$ cat src/rtl/freq_ctrl_pkg.sv
// Purpose: shared register offsets, CTRL bit positions and sweep FSM states for freq_sweep_ctrl.
// Latency: n/a (declarations only).
// Backpressure: n/a.
package freq_ctrl_pkg;

    // Register offsets within a channel (cfg_addr[2:0])
    localparam logic [2:0] REG_STEP  = 3'd0;
    localparam logic [2:0] REG_START = 3'd1;
    localparam logic [2:0] REG_STOP  = 3'd2;
    localparam logic [2:0] REG_DELTA = 3'd3;
    localparam logic [2:0] REG_DWELL = 3'd4;
    localparam logic [2:0] REG_CTRL  = 3'd5;

    // CTRL register bit positions
    localparam int CTRL_GO   = 0;
    localparam int CTRL_LOOP = 1;

    typedef enum logic [1:0] {
        IDLE  = 2'd0,
        SWEEP = 2'd1,
        HOLD  = 2'd2
    } sweep_state_t;

endpackage

$ cat src/rtl/freq_sweep_channel.sv
// Purpose: one NCO channel - static step register plus linear/looping frequency sweep FSM.
// Latency: register writes and GO/abort show on step_out one cycle after the accepted write.
// Backpressure: none; every write presented is consumed. Build option: SWEEP_TRIANGLE_EN.
module freq_sweep_channel
    import freq_ctrl_pkg::*;
#(
    parameter int ACC_WIDTH   = 32,
    parameter int DWELL_WIDTH = 16
) (
    input  logic                   aclk,
    input  logic                   arst,
    input  logic                   wr_en,
    input  logic [2:0]             wr_reg,
    input  logic [ACC_WIDTH-1:0]   wr_data,
    output logic [ACC_WIDTH-1:0]   step_out,
    output logic                   sweep_busy,
    output logic                   sweep_done
);

    localparam logic [DWELL_WIDTH-1:0] DWELL_ONE = {{(DWELL_WIDTH-1){1'b0}}, 1'b1};

    // Programmed (shadow) registers; only sampled into the working copies on GO
    logic [ACC_WIDTH-1:0]   step_reg;
    logic [ACC_WIDTH-1:0]   start_reg;
    logic [ACC_WIDTH-1:0]   stop_reg;
    logic [ACC_WIDTH-1:0]   delta_reg;
    logic [DWELL_WIDTH-1:0] dwell_reg;

    // Working copies used by the running sweep
    logic [ACC_WIDTH-1:0]   w_start;
    logic [ACC_WIDTH-1:0]   w_stop;
    logic [ACC_WIDTH-1:0]   w_delta;
    logic [DWELL_WIDTH-1:0] w_dwell;
    logic                   w_loop;
    logic [ACC_WIDTH-1:0]   cur;
    logic [DWELL_WIDTH-1:0] dwell_cnt;
    sweep_state_t           state;
`ifndef SWEEP_TRIANGLE_EN
    // Set while STOP is displayed in sawtooth mode: next point reloads START
    logic                   wrap_pending;
`endif

    logic                   go_wr;
    logic                   halt_wr;
    logic [ACC_WIDTH-1:0]   step_nxt;
    logic [ACC_WIDTH:0]     nxt_sum;
    logic                   reach_stop;
    logic                   term;

    assign go_wr    = wr_en && (wr_reg == REG_CTRL) &&  wr_data[CTRL_GO];
    assign halt_wr  = wr_en && (wr_reg == REG_CTRL) && !wr_data[CTRL_GO];
    assign step_nxt = (wr_en && (wr_reg == REG_STEP)) ? wr_data : step_reg;

    // Next point with one guard bit: bit ACC_WIDTH flags carry (DELTA>0) or borrow (DELTA<0)
    assign nxt_sum    = {1'b0, cur} + {w_delta[ACC_WIDTH-1], w_delta};
    assign reach_stop = w_delta[ACC_WIDTH-1] ? (nxt_sum[ACC_WIDTH-1:0] <= w_stop)
                                             : (nxt_sum[ACC_WIDTH-1:0] >= w_stop);
    assign term       = (w_delta == '0) || nxt_sum[ACC_WIDTH] || reach_stop;

    // Programmed register file, written by the config port
    always_ff @(posedge aclk or posedge arst) begin
        if (arst) begin
            step_reg  <= '0;
            start_reg <= '0;
            stop_reg  <= '0;
            delta_reg <= '0;
            dwell_reg <= '0;
        end else if (wr_en) begin
            case (wr_reg)
                REG_STEP:  step_reg  <= wr_data;
                REG_START: start_reg <= wr_data;
                REG_STOP:  stop_reg  <= wr_data;
                REG_DELTA: delta_reg <= wr_data;
                REG_DWELL: dwell_reg <= wr_data[DWELL_WIDTH-1:0];
                default:   ;
            endcase
        end
    end

    // Sweep FSM with registered step/busy/done outputs
    always_ff @(posedge aclk or posedge arst) begin
        if (arst) begin
            state        <= IDLE;
            w_start      <= '0;
            w_stop       <= '0;
            w_delta      <= '0;
            w_dwell      <= '0;
            w_loop       <= 1'b0;
            cur          <= '0;
            dwell_cnt    <= '0;
            step_out     <= '0;
            sweep_busy   <= 1'b0;
            sweep_done   <= 1'b0;
`ifndef SWEEP_TRIANGLE_EN
            wrap_pending <= 1'b0;
`endif
        end else begin
            sweep_done <= 1'b0;
            if (go_wr) begin
                w_start      <= start_reg;
                w_stop       <= stop_reg;
                w_delta      <= delta_reg;
                w_dwell      <= dwell_reg;
                w_loop       <= wr_data[CTRL_LOOP];
                cur          <= start_reg;
                dwell_cnt    <= '0;
                step_out     <= start_reg;
                sweep_busy   <= 1'b1;
                state        <= SWEEP;
`ifndef SWEEP_TRIANGLE_EN
                wrap_pending <= 1'b0;
`endif
            end else if (halt_wr) begin
                state      <= IDLE;
                step_out   <= step_nxt;
                sweep_busy <= 1'b0;
            end else begin
                case (state)
                    IDLE: begin
                        step_out <= step_nxt;
                    end
                    SWEEP: begin
                        if (dwell_cnt == w_dwell) begin
                            dwell_cnt <= '0;
`ifndef SWEEP_TRIANGLE_EN
                            if (wrap_pending) begin
                                cur          <= w_start;
                                step_out     <= w_start;
                                wrap_pending <= 1'b0;
                            end else
`endif
                            if (term) begin
                                // Clamp to STOP; never let the step wrap
                                cur      <= w_stop;
                                step_out <= w_stop;
                                if (!w_loop) begin
                                    state      <= HOLD;
                                    sweep_busy <= 1'b0;
                                    sweep_done <= 1'b1;
                                end else begin
`ifdef SWEEP_TRIANGLE_EN
                                    // Bounce: reverse direction and swap the endpoints
                                    w_delta <= -w_delta;
                                    w_start <= w_stop;
                                    w_stop  <= w_start;
`else
                                    wrap_pending <= 1'b1;
`endif
                                end
                            end else begin
                                cur      <= nxt_sum[ACC_WIDTH-1:0];
                                step_out <= nxt_sum[ACC_WIDTH-1:0];
                            end
                        end else begin
                            dwell_cnt <= dwell_cnt + DWELL_ONE;
                        end
                    end
                    HOLD: begin
                        step_out <= w_stop;
                    end
                    default: begin
                        state <= IDLE;
                    end
                endcase
            end
        end
    end

endmodule

$ cat src/rtl/freq_sweep_ctrl.sv
// Purpose: multi-channel NCO step/sweep controller; decodes config writes and packs channel outputs.
// Latency: accepted write affects step_out/sweep_busy one cycle later.
// Backpressure: none; cfg_ready is held high once out of reset. Build option: SWEEP_TRIANGLE_EN.
module freq_sweep_ctrl
    import freq_ctrl_pkg::*;
#(
    parameter  int NUM_CH      = 2,
    parameter  int ACC_WIDTH   = 32,
    parameter  int DWELL_WIDTH = 16,
    localparam int CH_W        = (NUM_CH > 1) ? $clog2(NUM_CH) : 1
) (
    input  logic                          aclk,
    input  logic                          arst,
    input  logic                          cfg_valid,
    output logic                          cfg_ready,
    input  logic [CH_W+2:0]               cfg_addr,
    input  logic [ACC_WIDTH-1:0]          cfg_data,
    output logic [NUM_CH*ACC_WIDTH-1:0]   step_out,
    output logic [NUM_CH-1:0]             sweep_busy,
    output logic [NUM_CH-1:0]             sweep_done
);

    logic              wr_acc;
    logic [CH_W-1:0]   ch_sel;
    logic [2:0]        reg_sel;
    logic [NUM_CH-1:0] ch_wr;

    assign wr_acc  = cfg_valid && cfg_ready;
    assign ch_sel  = cfg_addr[CH_W+2:3];
    assign reg_sel = cfg_addr[2:0];

    // Ready rises on the first clock after reset and stays up
    always_ff @(posedge aclk or posedge arst) begin
        if (arst) begin
            cfg_ready <= 1'b0;
        end else begin
            cfg_ready <= 1'b1;
        end
    end

    // Channel indices >= NUM_CH match no channel, so those writes are dropped
    for (genvar i = 0; i < NUM_CH; i++) begin : g_ch
        assign ch_wr[i] = wr_acc && (ch_sel == CH_W'(i));

        freq_sweep_channel #(
            .ACC_WIDTH   (ACC_WIDTH),
            .DWELL_WIDTH (DWELL_WIDTH)
        ) u_channel (
            .aclk       (aclk),
            .arst       (arst),
            .wr_en      (ch_wr[i]),
            .wr_reg     (reg_sel),
            .wr_data    (cfg_data),
            .step_out   (step_out[i*ACC_WIDTH +: ACC_WIDTH]),
            .sweep_busy (sweep_busy[i]),
            .sweep_done (sweep_done[i])
        );
    end

endmodule

$ cat config.mk
export PLATFORM = ihp-sg13g2
export DESIGN_NAME = freq_sweep_ctrl
export DESIGN_NICKNAME = d
export VERILOG_FILES = /design/src/rtl/freq_ctrl_pkg.sv /design/src/rtl/freq_sweep_channel.sv /design/src/rtl/freq_sweep_ctrl.sv
export SDC_FILE = /design/constraint.sdc
export NUM_CORES = 2
export LEC_CHECK = 0
export BUFFER_PORTS_ARGS = -buffer_cell sg13g2_buf_1
export CORE_UTILIZATION = 45
export CTS_BUF_LIST = sg13g2_buf_4 sg13g2_buf_8
export DETAILED_ROUTE_END_ITERATION = 16
export HOLD_SLACK_MARGIN = 0.02
export PLACE_DENSITY = 0.7
export SKIP_LAST_GASP = 1
export SYNTH_ARGS = -nofsm -noshare
export SYNTH_HDL_FRONTEND = slang
export SYNTH_SLANG_ARGS = --single-unit
$ cat constraint.sdc
create_clock -name aclk -period 15.2 [get_ports aclk]
set_clock_uncertainty 0.05 [all_clocks]
set_input_delay 0.76 -clock aclk [delete_from_list [all_inputs] [get_ports aclk]]
set_output_delay 0.76 -clock aclk [all_outputs]
set_load 0.02 [all_outputs]
# After elaboration in Yosys (flattened, before gate mapping)
# Index checks and enable logic that the tools add are counted.
[word_totals] out_inout_bits=69 regBits=685 elab_cells=212
[classes] magnitude_cmp=4 n_reduce_logical=55 n_addsub=4 bitwise=1 n_eq_ne=27 muxes=86
[op_table] operator="2-to-1 mux 32 bit" count=18
[op_table] operator="case mux 32 bit (3 select lines)" count=2
[op_table] operator="2-to-1 mux 16 bit" count=8
[op_table] operator="adder 32 x 33 -> 33 bit" count=2
[op_table] operator="greater-or-equal comparator 32 bit" count=2
[op_table] operator="less-or-equal comparator 32 bit" count=2
[op_table] operator="zero test 32 bit" count=2
[op_table] operator="2-to-1 mux 1 bit" count=44
[op_table] operator="adder 16 x 1 -> 16 bit (second input constant)" count=2
[op_table] operator="equality test 16 bit" count=2
[op_table] operator="AND reduction 2 bit" count=14
[op_table] operator="2-to-1 mux 2 bit" count=12
[op_table] operator="AND reduction 5 bit" count=4
[op_table] operator="nonzero test 3 bit" count=6
[op_table] operator="!= test 4 x 1 -> 1 bit (second input constant)" count=4
[op_table] operator="!= test 4 bit (second input constant)" count=4
[op_table] operator="!= test 3 bit (second input constant)" count=4
[op_table] operator="logical AND 1 bit" count=11
[op_table] operator="nonzero test 5 bit" count=2
[op_table] operator="case mux 2 bit (2 select lines)" count=2
[op_table] operator="nonzero test 2 bit" count=4
[op_table] operator="equality test 3 x 2 -> 1 bit (second input constant)" count=2
[op_table] operator="equality test 3 bit (second input constant)" count=2
[op_table] operator="!= test 3 x 1 -> 1 bit (second input constant)" count=2
[op_table] operator="other kinds (11)" count=20

# Logic depth before layout (Yosys ltp)
[depth] ltp_word=10 depth_mapped=27 mapped_depth_nobuf=16

# Hierarchy
# A second synthesis with hierarchy kept.
[hier_totals] cells_unflattened=4158 area_unflattened_um2=70709.5
[by_module_without_submodules] mod="freq_sweep_channel (g_ch[0].u_channel)" cells_per_inst=2144 seq_area_each_um2=16754.2 area_each_um2=35840.0 instances=1
[by_module_without_submodules] mod="freq_sweep_channel (g_ch[1].u_channel)" cells_per_inst=2008 seq_area_each_um2=16754.2 area_each_um2=34780.6 instances=1
[by_module_without_submodules] mod="freq_sweep_ctrl" cells_per_inst=6 seq_area_each_um2=49.0 area_each_um2=88.9 instances=1

# Worst setup path after synthesis
# OpenSTA, ideal clock, no wires.
[synth_timing] kind="flip-flop to flip-flop" start="reg g_ch[0].u_channel.w_delta[2]" end="reg g_ch[0].u_channel.cur[21]" arrival_ns=2.859 required_ns=15.023 setup_time_ns=0.127 path_stages_with_launch=27 synth_period_minus_slack_ns=3.036 setup_slack_ns=12.164 path_buffers=10 path_cell_list="dfrbpq_1 buf_16 a22oi_1 o21ai_1 buf_8 a21oi_2 a221oi_1 buf_4 a221oi_1 buf_4 o21ai_1 buf_4 a221oi_1 buf_4 o21ai_1 a221oi_1 nand4_1 nor4_2 o21ai_1 buf_4 a21oi_2 buf_8 nor3_2 buf_8 buf_16 a221oi_1 o21ai_1"
[synth_between] elab_chain_len=10 word_cells_on_any_way=13 cone_classes="1 x add/sub; 2 x order compare; 7 x mux; 3 x reduce/logical"
[synth_rtl] element="from (decl)" line_no="freq_sweep_channel.sv:32" source="logic [ACC_WIDTH-1:0] w_delta;"
[synth_rtl] element="from (signal assigned)" line_no="freq_sweep_channel.sv:102" source="w_delta <= delta_reg;"
[synth_rtl] element="adder 32 x 33 -> 33 bit" line_no="freq_sweep_channel.sv:55" source="assign nxt_sum = {1'b0, cur} + {w_delta[ACC_WIDTH-1], w_delta};"
[synth_rtl] element="greater-or-equal comparator 32 bit / less-or-equal comparator 32 bit (equally long branches)" line_no="freq_sweep_channel.sv:57, freq_sweep_channel.sv:56"
[synth_rtl] element="2-to-1 mux 1 bit" line_no="freq_sweep_channel.sv:56" source="assign reach_stop = w_delta[ACC_WIDTH-1] ? (nxt_sum[ACC_WIDTH-1:0] <= w_stop)"
[synth_rtl] element="logical OR 1 bit" line_no="freq_sweep_channel.sv:58" source="assign term = (w_delta == '0) || nxt_sum[ACC_WIDTH] || reach_stop;"
[synth_rtl] element="2-to-1 mux 32 bit (*)" line_no="freq_sweep_channel.sv:132" source="if (term) begin"
[synth_rtl] element="2-to-1 mux 32 bit (*)" line_no="freq_sweep_channel.sv:126" source="if (wrap_pending) begin"
[synth_rtl] element="2-to-1 mux 32 bit (*)" line_no="freq_sweep_channel.sv:123" source="if (dwell_cnt == w_dwell) begin"
[synth_rtl] element="2-to-1 mux 32 bit (*)" line_no="freq_sweep_channel.sv:118" source="case (state)"
[synth_rtl] element="2-to-1 mux 32 bit (*)" line_no="freq_sweep_channel.sv:113" source="end else if (halt_wr) begin"
[synth_rtl] element="2-to-1 mux 32 bit (*)" line_no="freq_sweep_channel.sv:99" source="if (go_wr) begin"
[synth_rtl] element="to (signal assigned)" line_no="freq_sweep_channel.sv:105" source="cur <= start_reg;"
[synth_rtl] element="to (signal assigned)" line_no="freq_sweep_channel.sv:127" source="cur <= w_start;"
[synth_rtl] element="to (signal assigned)" line_no="freq_sweep_channel.sv:134" source="cur <= w_stop;"
[synth_rtl] element="to (decl)" line_no="freq_sweep_channel.sv:35" source="logic [ACC_WIDTH-1:0] cur;"
# Every way passes the cells marked *; elsewhere a longest branch is shown, timed or not. The select of a mux whose other input is x is not followed.
# A chain may end at the register's enable or synchronous reset.

# Worst setup path after layout
[layout_timing] start="reg g_ch[0].u_channel.w_delta[0]" end="reg g_ch[0].u_channel.cur[0]"
# Same word-level chain as after synthesis.

==> results.py <==
metrics = {
    "placed_design": {
        "port_buffers": 107,
        "post-place-cells": 4101,
        "routabilityCongestion": 0.509,
        "post-dp-hpwl_um": 122000,
    },
    "global_routing": {
        "initial_antenna_violation_count": 2,
        "grt_use_total_pct": 10.6,
        "grt_pass1_wl_um": 231000,
        "grt_start_max_net_pins": 17,
        "gr-total-overflow": 0,
        "first_global_vias": 30716,
    },
    "floorplanning": {
        "dieArea_um2": 187000,
        "die_height_um": 432,
        "placeableCoreArea_um2": 156000,
        "taps": 0,
        "placement_rows": 104,
        "die_w_um": 432,
        "io-pin-count": 108,
        "initial_utilization_pct": 45.5,
    },
    "clocking": {
        "tritoncts_num_sinks": 685,
        "number_of_buffers_added_by_the_clock_tree_synthesis_step": 103,
        "worst_setup_hold_path_clk_slew_ns": 0.03,
        "cts_hold_repair.buffers": 0,
        "post_cts.repair.setup_buffers": 0,
        "htreeDepth": 4,
        "cts-root-buf": "buf_8",
        "clock_latency_at_the_later_pin_of_the_worst_skew_pair_ns": 0.39,
        "buffer_levels_on_the_longest_clock_path": 3,
        "tritoncts": "done",
        "postCtsResizedCells": 0,
    },
    "synthesis": {
        "postSynthAreaPerCell_um2": 16.8,
        "yosysWarningCount": 1,
        "synth.top_cells.by_count": "685 x dfrbpq_1, 487 x buf_1, 427 x mux2_1",
        "synthDominantCellAreaShare_pct": 47.3,
        "synth_fp_nets": 4248,
        "mappedNetlistArea_um2": 70900,
        "yosys-mux-area-fraction_pct": 11.0,
        "yosysSeqAreaShare_pct": 47.3,
        "synthCells": 4209,
        "synth_simple_gate_area_share_pct": 15.8,
        "synth.most_common_cell": "dfrbpq_1",
        "synth_compound_area_share_pct": 13.5,
        "synth-seq-cells": 685,
        "netlist-cell-type-count": 39,
        "ys.flop_type": "dfrbpq_1",
        "synth_largest_area_cell": "dfrbpq_1",
        "synth_comb_area_leader": "simple AND/OR/NAND/NOR gates",
        "yosys.area_share.xor_xnor_pct": 4.26,
        "ys_top_cells_by_area": "dfrbpq_1 47%, mux2_1 11%, buf_1 5.0%",
    },
    "timing": {
        "max-slew-margin-rel_pct": 63.5,
        "hold_slack_ns": 0.235,
        "max_clk_rate_mhz": 210,
        "drv_fanout": 1,
        "final.setup.tns_ns": 0,
        "timing.final.crit_share_pct": 31.3,
        "timing.final.crit_period_ns": 4.75,
        "setup_violations": 0,
        "hold_violations": 0,
        "worstMarginPinSlew_ns": 0.916,
        "report.final.slew_viol_count": 0,
        "grt_setup_unrepaired": "false",
    },
    "critical_path": {
        "critPathCaptureType": "flop",
        "path_cells": "nand2_2, o21ai_1, a21oi_2, a221oi_1, a221oi_1, o21ai_1, a221oi_1, nor2_1, xor2_1, nor2b_1, o21ai_1, a221oi_1, a21oi_2, nor3_2, buf_1, a221oi_1, o21ai_1",
        "required_ns": 15.40,
        "arrival_time_worst_endpoint_ns": 4.95,
        "critical_path.max_fanout": 8,
        "critPathKind": "reg -> reg",
        "worstSetupStartpointType": "flop",
        "cp_common_cell": "a221oi_1",
        "critical-path-slowest-cell": "a221oi_1",
        "worst_path_largest_cell_delay_ns": 0.47,
    },
    "hold_path": {
        "path_type_of_the_worst_min_delay_path": "reg -> reg",
    },
    "final_layout": {
        "area_delta_synth_final_pct": 1.59,
        "final_layout_net_count": 4245,
        "post_layout_nonfiller_instances": 4217,
        "insertedDiodeCount": 0,
        "post_route_cells_drive_above_1_share_pct": 3.11,
    },
    "routing": {
        "drt.antenna.violating_nets": 0,
        "avgViaCountPerCell": 7.29,
        "drt_first_pass_iters": 6,
        "dr.first_iter.drc_count": 2406,
        "dr_total_vias": 30723,
        "post_drt_wl_per_cell_um": 36.7,
        "route.final.wire_length_um": 155000,
        "route.detailed.drc": 0,
    },
    "power_and_ir_drop": {
        "power_per_cell_area_nw_per_um2": 77.4,
        "power.static_leakage_nw": 5610,
        "vdd.ir_drop.worst_v": 0.00123,
    },
    "status": {
        "outcome": "finished, violations left",
        "failed_checks": "max-fanout violations",
    },
    "job": {
        "drv.max_cap_violation_count": 0,
    },
}
metal layers:
metal   up-vias  global-route usage (%)  wire (µm)
Metal5        -                       0        118
Metal4       28                   0.333       7800
Metal3      989                    17.6      71200
Metal2    14725                    25.0      75700
Metal1    14981                       -          -
cells in the final DEF, fill, tap and decap left out, types with 2 or more instances in the layout:
master,synthesis,layout
a21o_1,121,121
nand2_1,232,232
nand2b_1,63,63
and2_1,172,172
nand4_1,51,51
inv_1,116,119
dfrbpq_1,685,685
nor3_1,100,100
nor2_1,279,279
xor2_1,86,86
xnor2_1,122,122
or3_1,15,15
or4_1,17,17
or2_1,69,69
buf_1,487,492
nor3_2,4,4
a221oi_1,134,134
and4_1,17,17
a21o_2,2,2
buf_8,19,113
nor2b_1,36,36
a21oi_1,244,244
nor4_2,6,6
a22oi_1,52,52
nand3b_1,24,24
and3_1,24,24
nand3_1,90,90
nor4_1,55,55
a21oi_2,3,3
mux2_1,427,427
o21ai_1,358,358
power by group:
group,switching [W],internal [W]
logic,0.000891,0.000579
clock network,0.000458,0.000546
registers,0.000212,0.00288
total,0.00156,0.00401
metrics by stage:
step / worst slack [ns] / area, µm² / util, % / power (W)
5_1_grt: 10.06 / 72000 / 46.2 / 0.00581
4_1_cts: 10.56 / 72000 / 46.2 / 0.00555
3_3_place_gp: 10.76 / 69300 / 44.5 / 0.00454
3_5_place_dp: 10.58 / 69300 / 44.5 / 0.00456
2_1_floorplan: 2.70 / 70900 / - / 0.00436
6_report: 10.45 / 72000 / 46.2 / 0.00558
worst max-delay path, delay by kind of cell (launching register included):
family                 cells  cell delay [ns]
buffers and inverters      1             0.31
AO/OA/AOI/OAI             11             3.07
XOR/XNOR                   1             0.13
flip-flops                 1             0.27
AND/OR/NAND/NOR            4             0.77
cell families after synthesis:
kind of cell | after synthesis
buffers and inverters | 716
DFF | 685
AOI/OAI and AO/OA | 914
and+or+nand+nor | 1257
xor gates and xnor gates | 208
other | 1
muxes | 428
final cells by class:
cell class	count	area [µm²]
fill	9015	83800
sequential	685	33600
multi-input combinational	2807	31600
timing repair buffer	492	3570
clock buffer	113	2670
inverter	116	631
clock inverter	3	16.3
tie	1	7.26
path summary, 6_finish.rpt:
kind                                                  from                              end  depth (start not counted)  slack, ns
max                           g_ch[0].u_channel.w_delta[0]         g_ch[0].u_channel.cur[0]                         17      10.45
min                        g_ch[1].u_channel.delta_reg[16]    g_ch[1].u_channel.w_delta[16]                          2       0.24
max reg2reg                   g_ch[0].u_channel.w_delta[0]         g_ch[0].u_channel.cur[0]                         17      10.45
min reg2reg                g_ch[1].u_channel.delta_reg[16]    g_ch[1].u_channel.w_delta[16]                          2       0.24
max in group asynchronous                             arst  g_ch[0].u_channel.start_reg[20]                         12      11.99
min in group asynchronous                             arst    g_ch[1].u_channel.stop_reg[9]                          2       0.60
(Power assumes the default switching activity.)
